--- src/rtl/gpioemu_mulpop.sv ---
// gpioemu_mulpop: bus-mapped shift-add multiplier with popcount and op counter; define GPIOEMU_MULPOP_HIWORD_EN for the R+0x28 high-word register
module gpioemu_mulpop #(
    parameter int          OP_W      = 24,
    parameter int          RES_W     = 32,
    parameter int          CNT_W     = 16,
    parameter logic [15:0] BASE_ADDR = 16'h0380
) (
    input  logic        clk,
    input  logic        n_reset,
    input  logic [15:0] saddress,
    input  logic        srd,
    input  logic        swr,
    input  logic [31:0] sdata_in,
    output logic [31:0] sdata_out,
    input  logic [31:0] gpio_in,
    input  logic        gpio_latch,
    output logic [31:0] gpio_out,
    output logic [31:0] gpio_in_s_insp
);
    localparam int AW = 2 * OP_W;
    localparam int IW = OP_W > 1 ? $clog2(OP_W) : 1;
    localparam logic [15:0] A_A1 = BASE_ADDR;
    localparam logic [15:0] A_A2 = BASE_ADDR + 16'h08;
    localparam logic [15:0] A_W  = BASE_ADDR + 16'h10;
    localparam logic [15:0] A_L  = BASE_ADDR + 16'h18;
    localparam logic [15:0] A_ST = BASE_ADDR + 16'h20;
    typedef enum logic [1:0] {IDLE, MULT, COUNT, DONE} state_t;
    state_t state, nxt;
    logic swr_q, srd_q, lat_q, wr_e, rd_e, lat_e, start, ready, valid;
    logic [OP_W-1:0] a1, a2, a2s;
    logic [AW-1:0] a1s, acc;
    logic [IW-1:0] idx;
    logic [RES_W-1:0] w_q;
    logic [5:0] l_q, pop;
    logic [CNT_W-1:0] cnt;
    logic [31:0] gpio_in_s, rd_val;
`ifdef GPIOEMU_MULPOP_HIWORD_EN
    localparam logic [15:0] A_HI = BASE_ADDR + 16'h28;
    logic [31:0] hi_q;
`endif
    logic unused;
    assign unused = &{1'b0, sdata_in};
    assign wr_e = swr & ~swr_q;
    assign rd_e = srd & ~srd_q;
    assign lat_e = gpio_latch & ~lat_q;
    assign start = wr_e && saddress == A_ST;
    assign gpio_out = 32'(cnt);
    assign gpio_in_s_insp = gpio_in_s;
    // strobe history for rising-edge detection
    always_ff @(posedge clk or negedge n_reset)
        if (!n_reset) {swr_q, srd_q, lat_q} <= '0;
        else {swr_q, srd_q, lat_q} <= {swr, srd, gpio_latch};
    // FSM state register
    always_ff @(posedge clk or negedge n_reset)
        if (!n_reset) state <= IDLE;
        else state <= nxt;
    // FSM next state: one MULT cycle per operand bit, then COUNT and DONE
    always_comb begin
        nxt = state;
        case (state)
            IDLE:    nxt = start ? MULT : IDLE;
            MULT:    nxt = idx == IW'(OP_W - 1) ? COUNT : MULT;
            COUNT:   nxt = DONE;
            default: nxt = IDLE;
        endcase
    end
    // popcount of the published result bits
    always_comb begin
        pop = '0;
        for (int k = 0; k < RES_W; k++) pop = pop + 6'(acc[k]);
    end
    // operand registers, shift-add datapath and published results
    always_ff @(posedge clk or negedge n_reset)
        if (!n_reset) begin
            {a1, a2, a2s, a1s, acc, idx, w_q, l_q, cnt} <= '0;
            {ready, valid} <= 2'b11;
`ifdef GPIOEMU_MULPOP_HIWORD_EN
            hi_q <= '0;
`endif
        end else begin
            if (wr_e && saddress == A_A1) a1 <= sdata_in[OP_W-1:0];
            if (wr_e && saddress == A_A2) a2 <= sdata_in[OP_W-1:0];
            if (state == IDLE && start) begin
                a1s <= AW'(a1);
                a2s <= a2;
                acc <= '0;
                idx <= '0;
                ready <= 1'b0;
            end
            if (state == MULT) begin
                acc <= acc + (a2s[0] ? a1s : '0);
                a1s <= a1s << 1;
                a2s <= a2s >> 1;
                idx <= idx + 1'b1;
            end
            if (state == COUNT) begin
                w_q <= acc[RES_W-1:0];
                l_q <= pop;
                valid <= (acc >> RES_W) == '0;
`ifdef GPIOEMU_MULPOP_HIWORD_EN
                hi_q <= 32'(acc >> RES_W);
`endif
            end
            if (state == DONE) begin
                ready <= 1'b1;
                cnt <= cnt + 1'b1;
            end
        end
    // read data selection; unmapped addresses read zero
    always_comb begin
        rd_val = '0;
        if (saddress == A_W) rd_val = 32'(w_q);
        if (saddress == A_L) rd_val = 32'(l_q);
        if (saddress == A_ST) rd_val = {30'b0, ready, valid};
`ifdef GPIOEMU_MULPOP_HIWORD_EN
        if (saddress == A_HI) rd_val = hi_q;
`endif
    end
    // registered read port and GPIO input latch
    always_ff @(posedge clk or negedge n_reset)
        if (!n_reset) {sdata_out, gpio_in_s} <= '0;
        else begin
            if (rd_e) sdata_out <= rd_val;
            if (lat_e) gpio_in_s <= gpio_in;
        end
endmodule

--- config.mk ---
export PLATFORM = asap7
export DESIGN_NAME = gpioemu_mulpop
export DESIGN_NICKNAME = d
export VERILOG_FILES = /design/src/rtl/gpioemu_mulpop.sv
export SDC_FILE = /design/constraint.sdc
export NUM_CORES = 1
export LEC_CHECK = 0
export BUFFER_PORTS_ARGS = -buffer_cell BUFx3_ASAP7_75t_R
export CAP_MARGIN = 20
export CORE_UTILIZATION = 45
export CORNER = WC
export DETAILED_ROUTE_END_ITERATION = 6
export GPL_ROUTABILITY_DRIVEN = 0
export MAX_ROUTING_LAYER = M5
export PLACE_DENSITY_LB_ADDON = 0.08
export SLEW_MARGIN = 15
export SYNTH_ARGS = -nofsm -noshare
export SYNTH_HDL_FRONTEND = slang
export SYNTH_SLANG_ARGS = --single-unit
--- constraint.sdc ---
# times in ps, capacitances in fF
create_clock -name clk -period 1368 [get_ports clk]
set_input_delay 136.8 -clock clk [delete_from_list [all_inputs] [get_ports clk]]
set_output_delay 136.8 -clock clk [all_outputs]
set_load 1 [all_outputs]
After elaboration in Yosys (flattened, before gate mapping):

Cells that the tools add are included.

* $add $sub $neg: 34
* equality and inequality tests: 9
* muxes and demuxes: 17
* bitwise logic cells: 6
* reductions and logical operators: 8

Operators with widths (count)
* $mux W48: 5
* $add A6 B1 Y6: 26
* $mux W32: 3
* $eq A16 B10 Y1 const B: 5
* $add A48 B48 Y48: 1
* $logic_not A48 Y1: 1
* $mux W24: 2
* $add A16 B1 Y16 const B: 1
* $mux W5: 2
* $add A5 B1 Y6: 1
* $pmux W2 S3: 1
* $add A4 B1 Y5: 1
* $add A5 B1 Y5 const B: 1
* $eq A5 B5 Y1 const B: 1
* $add A3 B1 Y4: 1
* $eq A2 B2 Y1 const B: 2
* $logic_and A1 B1 Y1: 4
* $reduce_bool A2 Y1: 2
* $add A2 B1 Y3: 1
* $and A1 B1 Y1: 3
* $mux W1: 3
* $not A1 Y1: 3
* $add A1 B1 Y2: 1
* $eq A2 B1 Y1 const B: 1
* 2 further kinds: 2

* register bits after elaboration: 298
* input bits: 85
* output and inout port bits: 96
* logic and storage cells: 91

Logic depth before layout (Yosys ltp):

Gate-level depths: netlist (run 1).

* word-level depth: 31
* gate-level depth with buffers: 19
* gate-level depth less buffers: 18

Worst setup path after synthesis (run 1):

Ideal clock, no wire load.

* path kind: register to register
* start: register acc[7]
* end: register l_q[3]
* library setup time: 36.6 ps
* arrival time: 1073.3 ps
* data required time: 1331.4 ps
* slack: 258.1 ps
* cell stages (with the launch flop): 20
* path buffers: 1
* clock period less this slack: 1109.9 ps
* cell sequence: DFFASRHQNx1 BUFx2 INVx1 FAx1 FAx1 INVx1 FAx1 INVx1 FAx1 INVx1 FAx1 INVx1 FAx1 AND2x2 FAx1 INVx1 FAx1 XNOR2x2 XNOR2x2 AOI21x1

* cells in the longest elaborated chain, start to end: 25

RTL lines
* start, declared: RTL line 31 `logic [AW-1:0] a1s, acc;`
* start signal, assigned: RTL line 91 `acc <= acc + (a2s[0] ? a1s : '0);`
* $add A6 B1 Y6 (25 in series): RTL line 70 `for (int k = 0; k < RES_W; k++) pop = pop + 6'(acc[k]);`
* end signal, assigned: RTL line 98 `l_q <= pop;`
* end, declared: RTL line 34 `logic [5:0] l_q, pop;`

No other way between the ends.
A chain may end at the register's enable or synchronous reset.

Worst setup path after layout (run 1):

* start: register acc[21]
* end: register l_q[3]

* cells in the longest elaborated chain, start to end: 11

RTL lines (RTL line)
* $add A6 B1 Y6 (11 in series): 70

No other way between the ends.

==> results of run 1 <==
## synthesized netlist by cell type (3+ instances only)
| master | instances |
|---|---|
| DFFASRHQNx1 | 298 |
| INVx1 | 207 |
| AO21x1 | 178 |
| BUFx2 | 171 |
| OR3x1 | 151 |
| OAI21x1 | 115 |
| NOR2x1 | 109 |
| OA21x2 | 99 |
| XNOR2x2 | 99 |
| AND3x1 | 82 |
| NAND2x1 | 74 |
| AOI21x1 | 70 |
| OR2x2 | 56 |
| AO32x1 | 54 |
| OR4x1 | 42 |
| AND2x2 | 37 |
| MAJx2 | 37 |
| FAx1 | 25 |
| OA211x2 | 25 |
| OR5x1 | 12 |
| BUFx3 | 11 |
| AND4x1 | 10 |
| XOR2x2 | 7 |
| AO211x2 | 6 |
| AO221x1 | 5 |
| AO22x1 | 5 |
| OA222x2 | 5 |
| OA22x2 | 4 |
| OAI22x1 | 4 |
| AO31x2 | 3 |
| BUFx6f | 3 |
| OA31x2 | 3 |
## layout by cell type (no fill, tap or decap), types with 37 or more instances in the layout
cell type	netlist	layout
DFFASRHQNx1	298	298
TIEHIx1	1	298
INVx1	207	206
AO21x1	178	178
BUFx3	11	161
OR3x1	151	151
OAI21x1	115	115
NOR2x1	109	109
XNOR2x2	99	99
OA21x2	99	99
AND3x1	82	82
NAND2x1	74	74
AOI21x1	70	70
OR2x2	56	56
AO32x1	54	54
OR4x1	42	42
AND2x2	37	37
MAJx2	37	37
## power by group through the flow
stage	sequential, W	combinational (W)	clock (W)
floorplan	0.000155	0.0000281	0
global placement	0.000155	0.0000427	0
CTS	0.000152	0.0000429	0.000164
detailed placement	0.000155	0.0000428	0
finish	0.000152	0.0000429	0.000161
global route	0.000152	0.0000455	0.000171
## layer usage
metal	share of wire, %	up-vias
M1	-	7188
M2	42	11400
M3	48	1007
M4	7.7	141
M5	2.1	0
M6	0	0
M7	0	-
## flip-flops by register name (all words and copies together), names as in the netlist, 2 cells and up
| signal | cells |
|---|---|
| a1 | 24 |
| a1s | 48 |
| a2 | 24 |
| a2s | 24 |
| acc | 48 |
| cnt | 16 |
| gpio_in_s_insp | 32 |
| idx | 5 |
| l_q | 6 |
| sdata_out | 32 |
| state | 2 |
| w_q | 32 |
## layout make-up
type / count / area, um^2
Fill cell: 3163 / 302
Tap cell: 182 / 5.31
Clock inverter: 7 / 1.18
Sequential cell: 298 / 113
Multi-Input combinational cell: 1329 / 143
Timing Repair Buffer: 186 / 16.6
Inverter: 208 / 9.14
Tie cell: 314 / 13.7
Clock buffer: 26 / 6.91
## final timing paths
path / endpoint / slack (ps) / cells past startpoint
setup / recovery: l_q[3] / 146 / 18
hold / removal: gpio_in_s_insp[30] / 9 / 1
setup reg to reg: l_q[3] / 146 / 18
hold reg to reg: a2s[23] / 77 / 1
max in group asynchronous: a2s[0] / 994 / 3
min in group clk: a1[5] / 33 / 2
## per-stage QoR
step                utilization, %  worst slack, ps
global route                  50.6             77.4
global placement              49.2              155
floorplan                        -              258
finish                        50.6              146
detailed placement            49.2              146
CTS                           50.5              138
## cells by family (layout without fill, tap and decap cells)
logic type                 count (synthesis)  after routing  share of synthesized area, %
AOI/OAI and AO/OA                        583            583                          22.9
and+or+nand+nor                          578            578                          18.6
buffers and inverters                    394            427                          8.28
DFF                                      298            298                          40.5
xor gates and xnor gates                 106            106                          6.10
adders and majority gates                 62             62                          3.57
other                                      2            314                        0.0314
==> impl_metrics.csv, run 1 <==
group,metric,value,unit
outcome,status,"completed",
setup_path,cp-end-kind,"register",
synthesis,ys_types,43,
placement,place_area,300,um^2
floorplan,die_h,26.9,um
power_and_ir_drop,power,0.000356,W
sta,period_needed,1222,ps
synthesis,ys.flop_type,"DFFASRHQNx1",
clocking,clock-sinks,298,
global_routing,grt_use_m3,19.9,%
placement,place_hpwl,4420,um
sta,slew_headroom,15.5,%
routing,wl_m2,2630,um
global_routing,grt_util_m4,1.55,%
power_and_ir_drop,seqPwrFrac,42.6,%
setup_path,slowest_delay,125,ps
routing,ant_nets,0,
clocking,htreeDepth,1,
finish,final_area,309,um^2
floorplan,pin_count,181,
finish,area_growth_syn_to_layout,10.7,%
synthesis,netlist_area,279,um^2
sta,setup_viol,0,
power_and_ir_drop,p_clk_share,45.3,%
synthesis,netlist_top_cells_area,"DFFASRHQNx1, XNOR2x2, AO21x1",
power_and_ir_drop,switchingPower,0.0000995,W
routing,dr.pass1.iters,4,
routing,wl_per_cell,2.45,um
power_and_ir_drop,power_density,1150,nW/um^2
setup_path,worstSetupStartpointType,"register",
power_and_ir_drop,pwr-share-comb,12.0,%
clocking,cts_setup_buffers,0,
routing,drt_wl_total,6250,um
setup_path,worstPathCellList,"INVx1 -> FAx1 -> FAx1 -> INVx1 -> FAx1 -> INVx1 -> FAx1 -> INVx1 -> FAx1 -> INVx1 -> FAx1 -> AND2x2 -> FAx1 -> INVx1 -> FAx1 -> XNOR2x2 -> XNOR2x2 -> AOI21x1",
routing,drc,0,
synthesis,netlist.area_leader.share,40.5,%
sta,fin_crit_sh,89.3,%
power_and_ir_drop,p_leak,3830,nW
sta,fin_skew,13.2,ps
sta,whs,9.18,ps
finish,drive_gt1_share,25.6,%
routing,m4_length,484,um
clocking,ctsResizeCount,0,
synthesis,syn_inst,2023,
placement,place_inst,2513,
clocking,numCtsBuffers,20,
global_routing,top_usage_layer,"M2",
floorplan,fp.dieArea,723,um^2
setup_path,critical_path.most_common_cell,"FAx1",
setup_path,crit_start,"acc[21]",
clocking,cts_root_buf,"BUFx8",
clocking,clock_path_buffers,3,
finish,antenna_cells,0,
global_routing,overflow,0,
clocking,clkTransAtPathRegs,22,ps
routing,wl_m3,3000,um
synthesis,yosys.area.top_type,"DFFASRHQNx1",
synthesis,syn-mean-instance-area,0.138,um^2
sta,rsz0062_at_grt,"false",
global_routing,grt_util_all_layers,13.2,%
finish,finalNonFillerCells,2550,
sta,slew_violations,0,
power_and_ir_drop,irDropWorstVdd,0.827,mV
setup_path,r2r-start,"acc[21]",
routing,drt_iter0_markers,524,
routing,viasPerCell,7.73,
synthesis,synthArstFlopShare,100,%
sta,finalHoldViolCount,0,
sta,fin_setup_tns,0,ps
finish,nNetsFinal,2467,
floorplan,fp.coreArea,610,um^2
clocking,hold_buffers,0,
flow_run,cap_violations,0,
sta,timing.fmax,0.818,GHz
synthesis,synth-seq-area-share,40.5,%
global_routing,grt_max_degree,87,
min_path,hp-class,"in -> async",
setup_path,worst_ep_arrival_time,1314,ps
setup_path,path_buf_inv,6,
setup_path,cp_slowest_cell,"DFFASRHQNx1",
power_and_ir_drop,internal_power,0.000253,W
floorplan,die_x,26.9,um
global_routing,grt_pass1_wl,9660,um
setup_path,criticalPathCategory,"reg -> reg",
clocking,insertion_delay,132,ps
setup_path,crit_family,"adder cells",
floorplan,fp-row-count,91,
power_and_ir_drop,switching_share,27.9,%
placement,placement.io_buffers,156,
global_routing,grtUsagem2,26.4,%
clocking,tritoncts,"built",
setup_path,critPathMaxFanout,7,
global_routing,grt_pass1_vias,17400,
synthesis,synth_warnings,1,
routing,vias,19700,
sta,worstMarginPinSlew,270,ps
synthesis,ys_seq_elements,298,
setup_path,required,1460,ps
floorplan,start_util,45.7,%
Power figures use the tool's default switching activity.
==> run 2, diff against run 1 <==
clock period = 1400 ps   (was 1368 ps; I/O delays follow)
==> run 2 against run 1 <==
Worst hold slack improved by 18 ps. Sequential power shrank 3%. Global-route usage is 0.093 points higher. Via count fell by 0.53%. Critical path depth stayed put. Largest cell class unchanged. Die area unchanged. Combinational power is 2% lower. Clock skew grew 2.6 ps. Critical endpoint unchanged. Design area hardly changed. Sequential share of layout area hardly changed.
==> impl_metrics.csv, run 2 (synthesis results as in run 1) <==
group,metric,value,unit
outcome,status,"completed",
finish,postLayoutCoreUtil,50.6,%
finish,layout_common_cells,"DFFASRHQNx1, TIEHIx1, INVx1",
clocking,ctsResizeCount,0,
routing,vias,19600,
global_routing,overflow,0,
finish,reg_top3,"a1s: 48 flops, acc: 48 flops",
setup_path,criticalPathCategory,"reg -> reg",
setup_path,required,1494,ps
setup_path,cp-end-kind,"register",
clocking,insertion_delay,137,ps
floorplan,fp.dieArea,723,um^2
routing,drt_iter0_markers,429,
setup_path,r2r-start,"acc[7]",
setup_path,critPathMaxFanout,7,
sta,rsz0062_at_grt,"false",
routing,viasPerCell,7.68,
placement,place_hpwl,4430,um
sta,slew_violations,0,
setup_path,crit_start,"acc[7]",
sta,slew_headroom,21.4,%
routing,drc,0,
sta,worstMarginPinSlew,251,ps
finish,nNetsFinal,2466,
floorplan,die_x,26.9,um
placement,placement.io_buffers,156,
global_routing,grt_pass1_vias,17600,
sta,fin_crit_sh,89.3,%
global_routing,grt_max_degree,83,
clocking,clock_path_buffers,3,
sta,fin_setup_tns,0,ps
floorplan,pin_count,181,
sta,period_needed,1250,ps
clocking,clkTransAtPathRegs,22,ps
global_routing,grt_pass1_wl,9760,um
sta,whs,27.0,ps
clocking,tritoncts,"built",
power_and_ir_drop,irDropWorstVdd,0.730,mV
clocking,clock-sinks,298,
power_and_ir_drop,power_density,1150,nW/um^2
global_routing,grt_util_all_layers,13.3,%
routing,dr.pass1.iters,4,
routing,wl_per_cell,2.46,um
setup_path,rrSetupSlack,150,ps
routing,ant_nets,0,
setup_path,worstSetupStartpointType,"register",
power_and_ir_drop,p_leak,3830,nW
finish,fillers,3228,
finish,area_growth_syn_to_layout,10.7,%
clocking,htreeDepth,1,
floorplan,fp-row-count,91,
finish,antenna_cells,0,
clocking,numCtsBuffers,20,
setup_path,reg2regPathDepth,18,
floorplan,die_h,26.9,um
clocking,cts_root_buf,"BUFx8",
routing,drt_wl_total,6280,um
floorplan,fp.coreArea,610,um^2
sta,fin_skew,15.8,ps
sta,finalHoldViolCount,0,
finish,drive_gt1_share,25.7,%
floorplan,start_util,45.7,%
setup_path,worst_ep_arrival_time,1344,ps
sta,timing.fmax,0.800,GHz
flow_run,cap_violations,0,
sta,setup_viol,0,
min_path,hp-class,"in -> async",
setup_path,rr_endpoint,"l_q[3]",
-- run 2: changes by cell type in the layout (fill, tap and decap cells not counted), sizes merged --
cell,change
BUF,+1
CKINVDC,-1
INV,+2
-- run 2: critical path: stages (launching register included) --
cell	delay, ps
DFFASRHQNx1	127
INVx1	67
FAx1	131
FAx1	103
INVx1	36
FAx1	83
INVx1	32
FAx1	86
INVx1	34
FAx1	78
INVx1	31
FAx1	94
AND2x2	53
FAx1	45
INVx1	33
FAx1	47
XNOR2x2	66
XNOR2x2	41
AOI21x1	17
-- run 2: through the flow --
stage / worst slack (ps) / cell area [um^2] / cells / power [W]
2_1_floorplan: 290 / 292 / 2335 / 0.000179
3_3_place_gp: 170 / 300 / 2513 / 0.000194
3_5_place_dp: 159 / 300 / 2513 / 0.000194
4_1_cts: 145 / 308 / 2549 / 0.000357
5_1_grt: 92.7 / 309 / 2552 / 0.000366
6_report: 150 / 309 / 2552 / 0.000354
-- run 2: layout make-up --
cell class / instances / area (um^2) / share of cell area (%)
Tie cell: 314 / 13.7 / 4.45
Clock inverter: 8 / 1.22 / 0.397
Timing Repair Buffer: 185 / 16.4 / 5.30
Inverter: 208 / 9.14 / 2.96
Sequential cell: 298 / 113 / 36.6
Clock buffer: 28 / 7.13 / 2.31
Tap cell: 182 / 5.31 / 1.72
Multi-Input combinational cell: 1329 / 143 / 46.2
-- run 2: worst max path at each step --
| stage | endpoint | slack (ps) |
|---|---|---|
| floorplan | l_q[3] | 290 |
| global placement | l_q[3] | 170 |
| detailed placement | l_q[3] | 159 |
| CTS | l_q[3] | 145 |
| global route | l_q[3] | 93 |
| finish | l_q[3] | 150 |
-- run 2: what timing repair did --
| action | in CTS | in global routing |
|---|---|---|
| hold endpoints to repair | 0 | 8 |
| setup endpoints to repair | 0 | 0 |
| hold buffers | 0 | 3 |
| setup buffers | 0 | 0 |
-- run 2: metal layers --
metal / global-route usage (%) / vias to the layer above / routed length, um
M2: 26.2 / 11300 / 2620
M4: 1.38 / 144 / 435
M1: - / 7191 / -
M5: 1.73 / 0 / 149
M7: - / - / 0
M6: - / 0 / 0
M3: 20.4 / 936 / 3070
-- run 2: where the power goes --
| group | switching, W | total (W) | leakage [nW] | internal, W |
|---|---|---|---|---|
| combinational | 0.0000218 | 0.0000421 | 2930 | 0.0000174 |
| sequential | 0.00000168 | 0.000148 | 729 | 0.000146 |
| clock | 0.0000767 | 0.000164 | 170 | 0.0000869 |
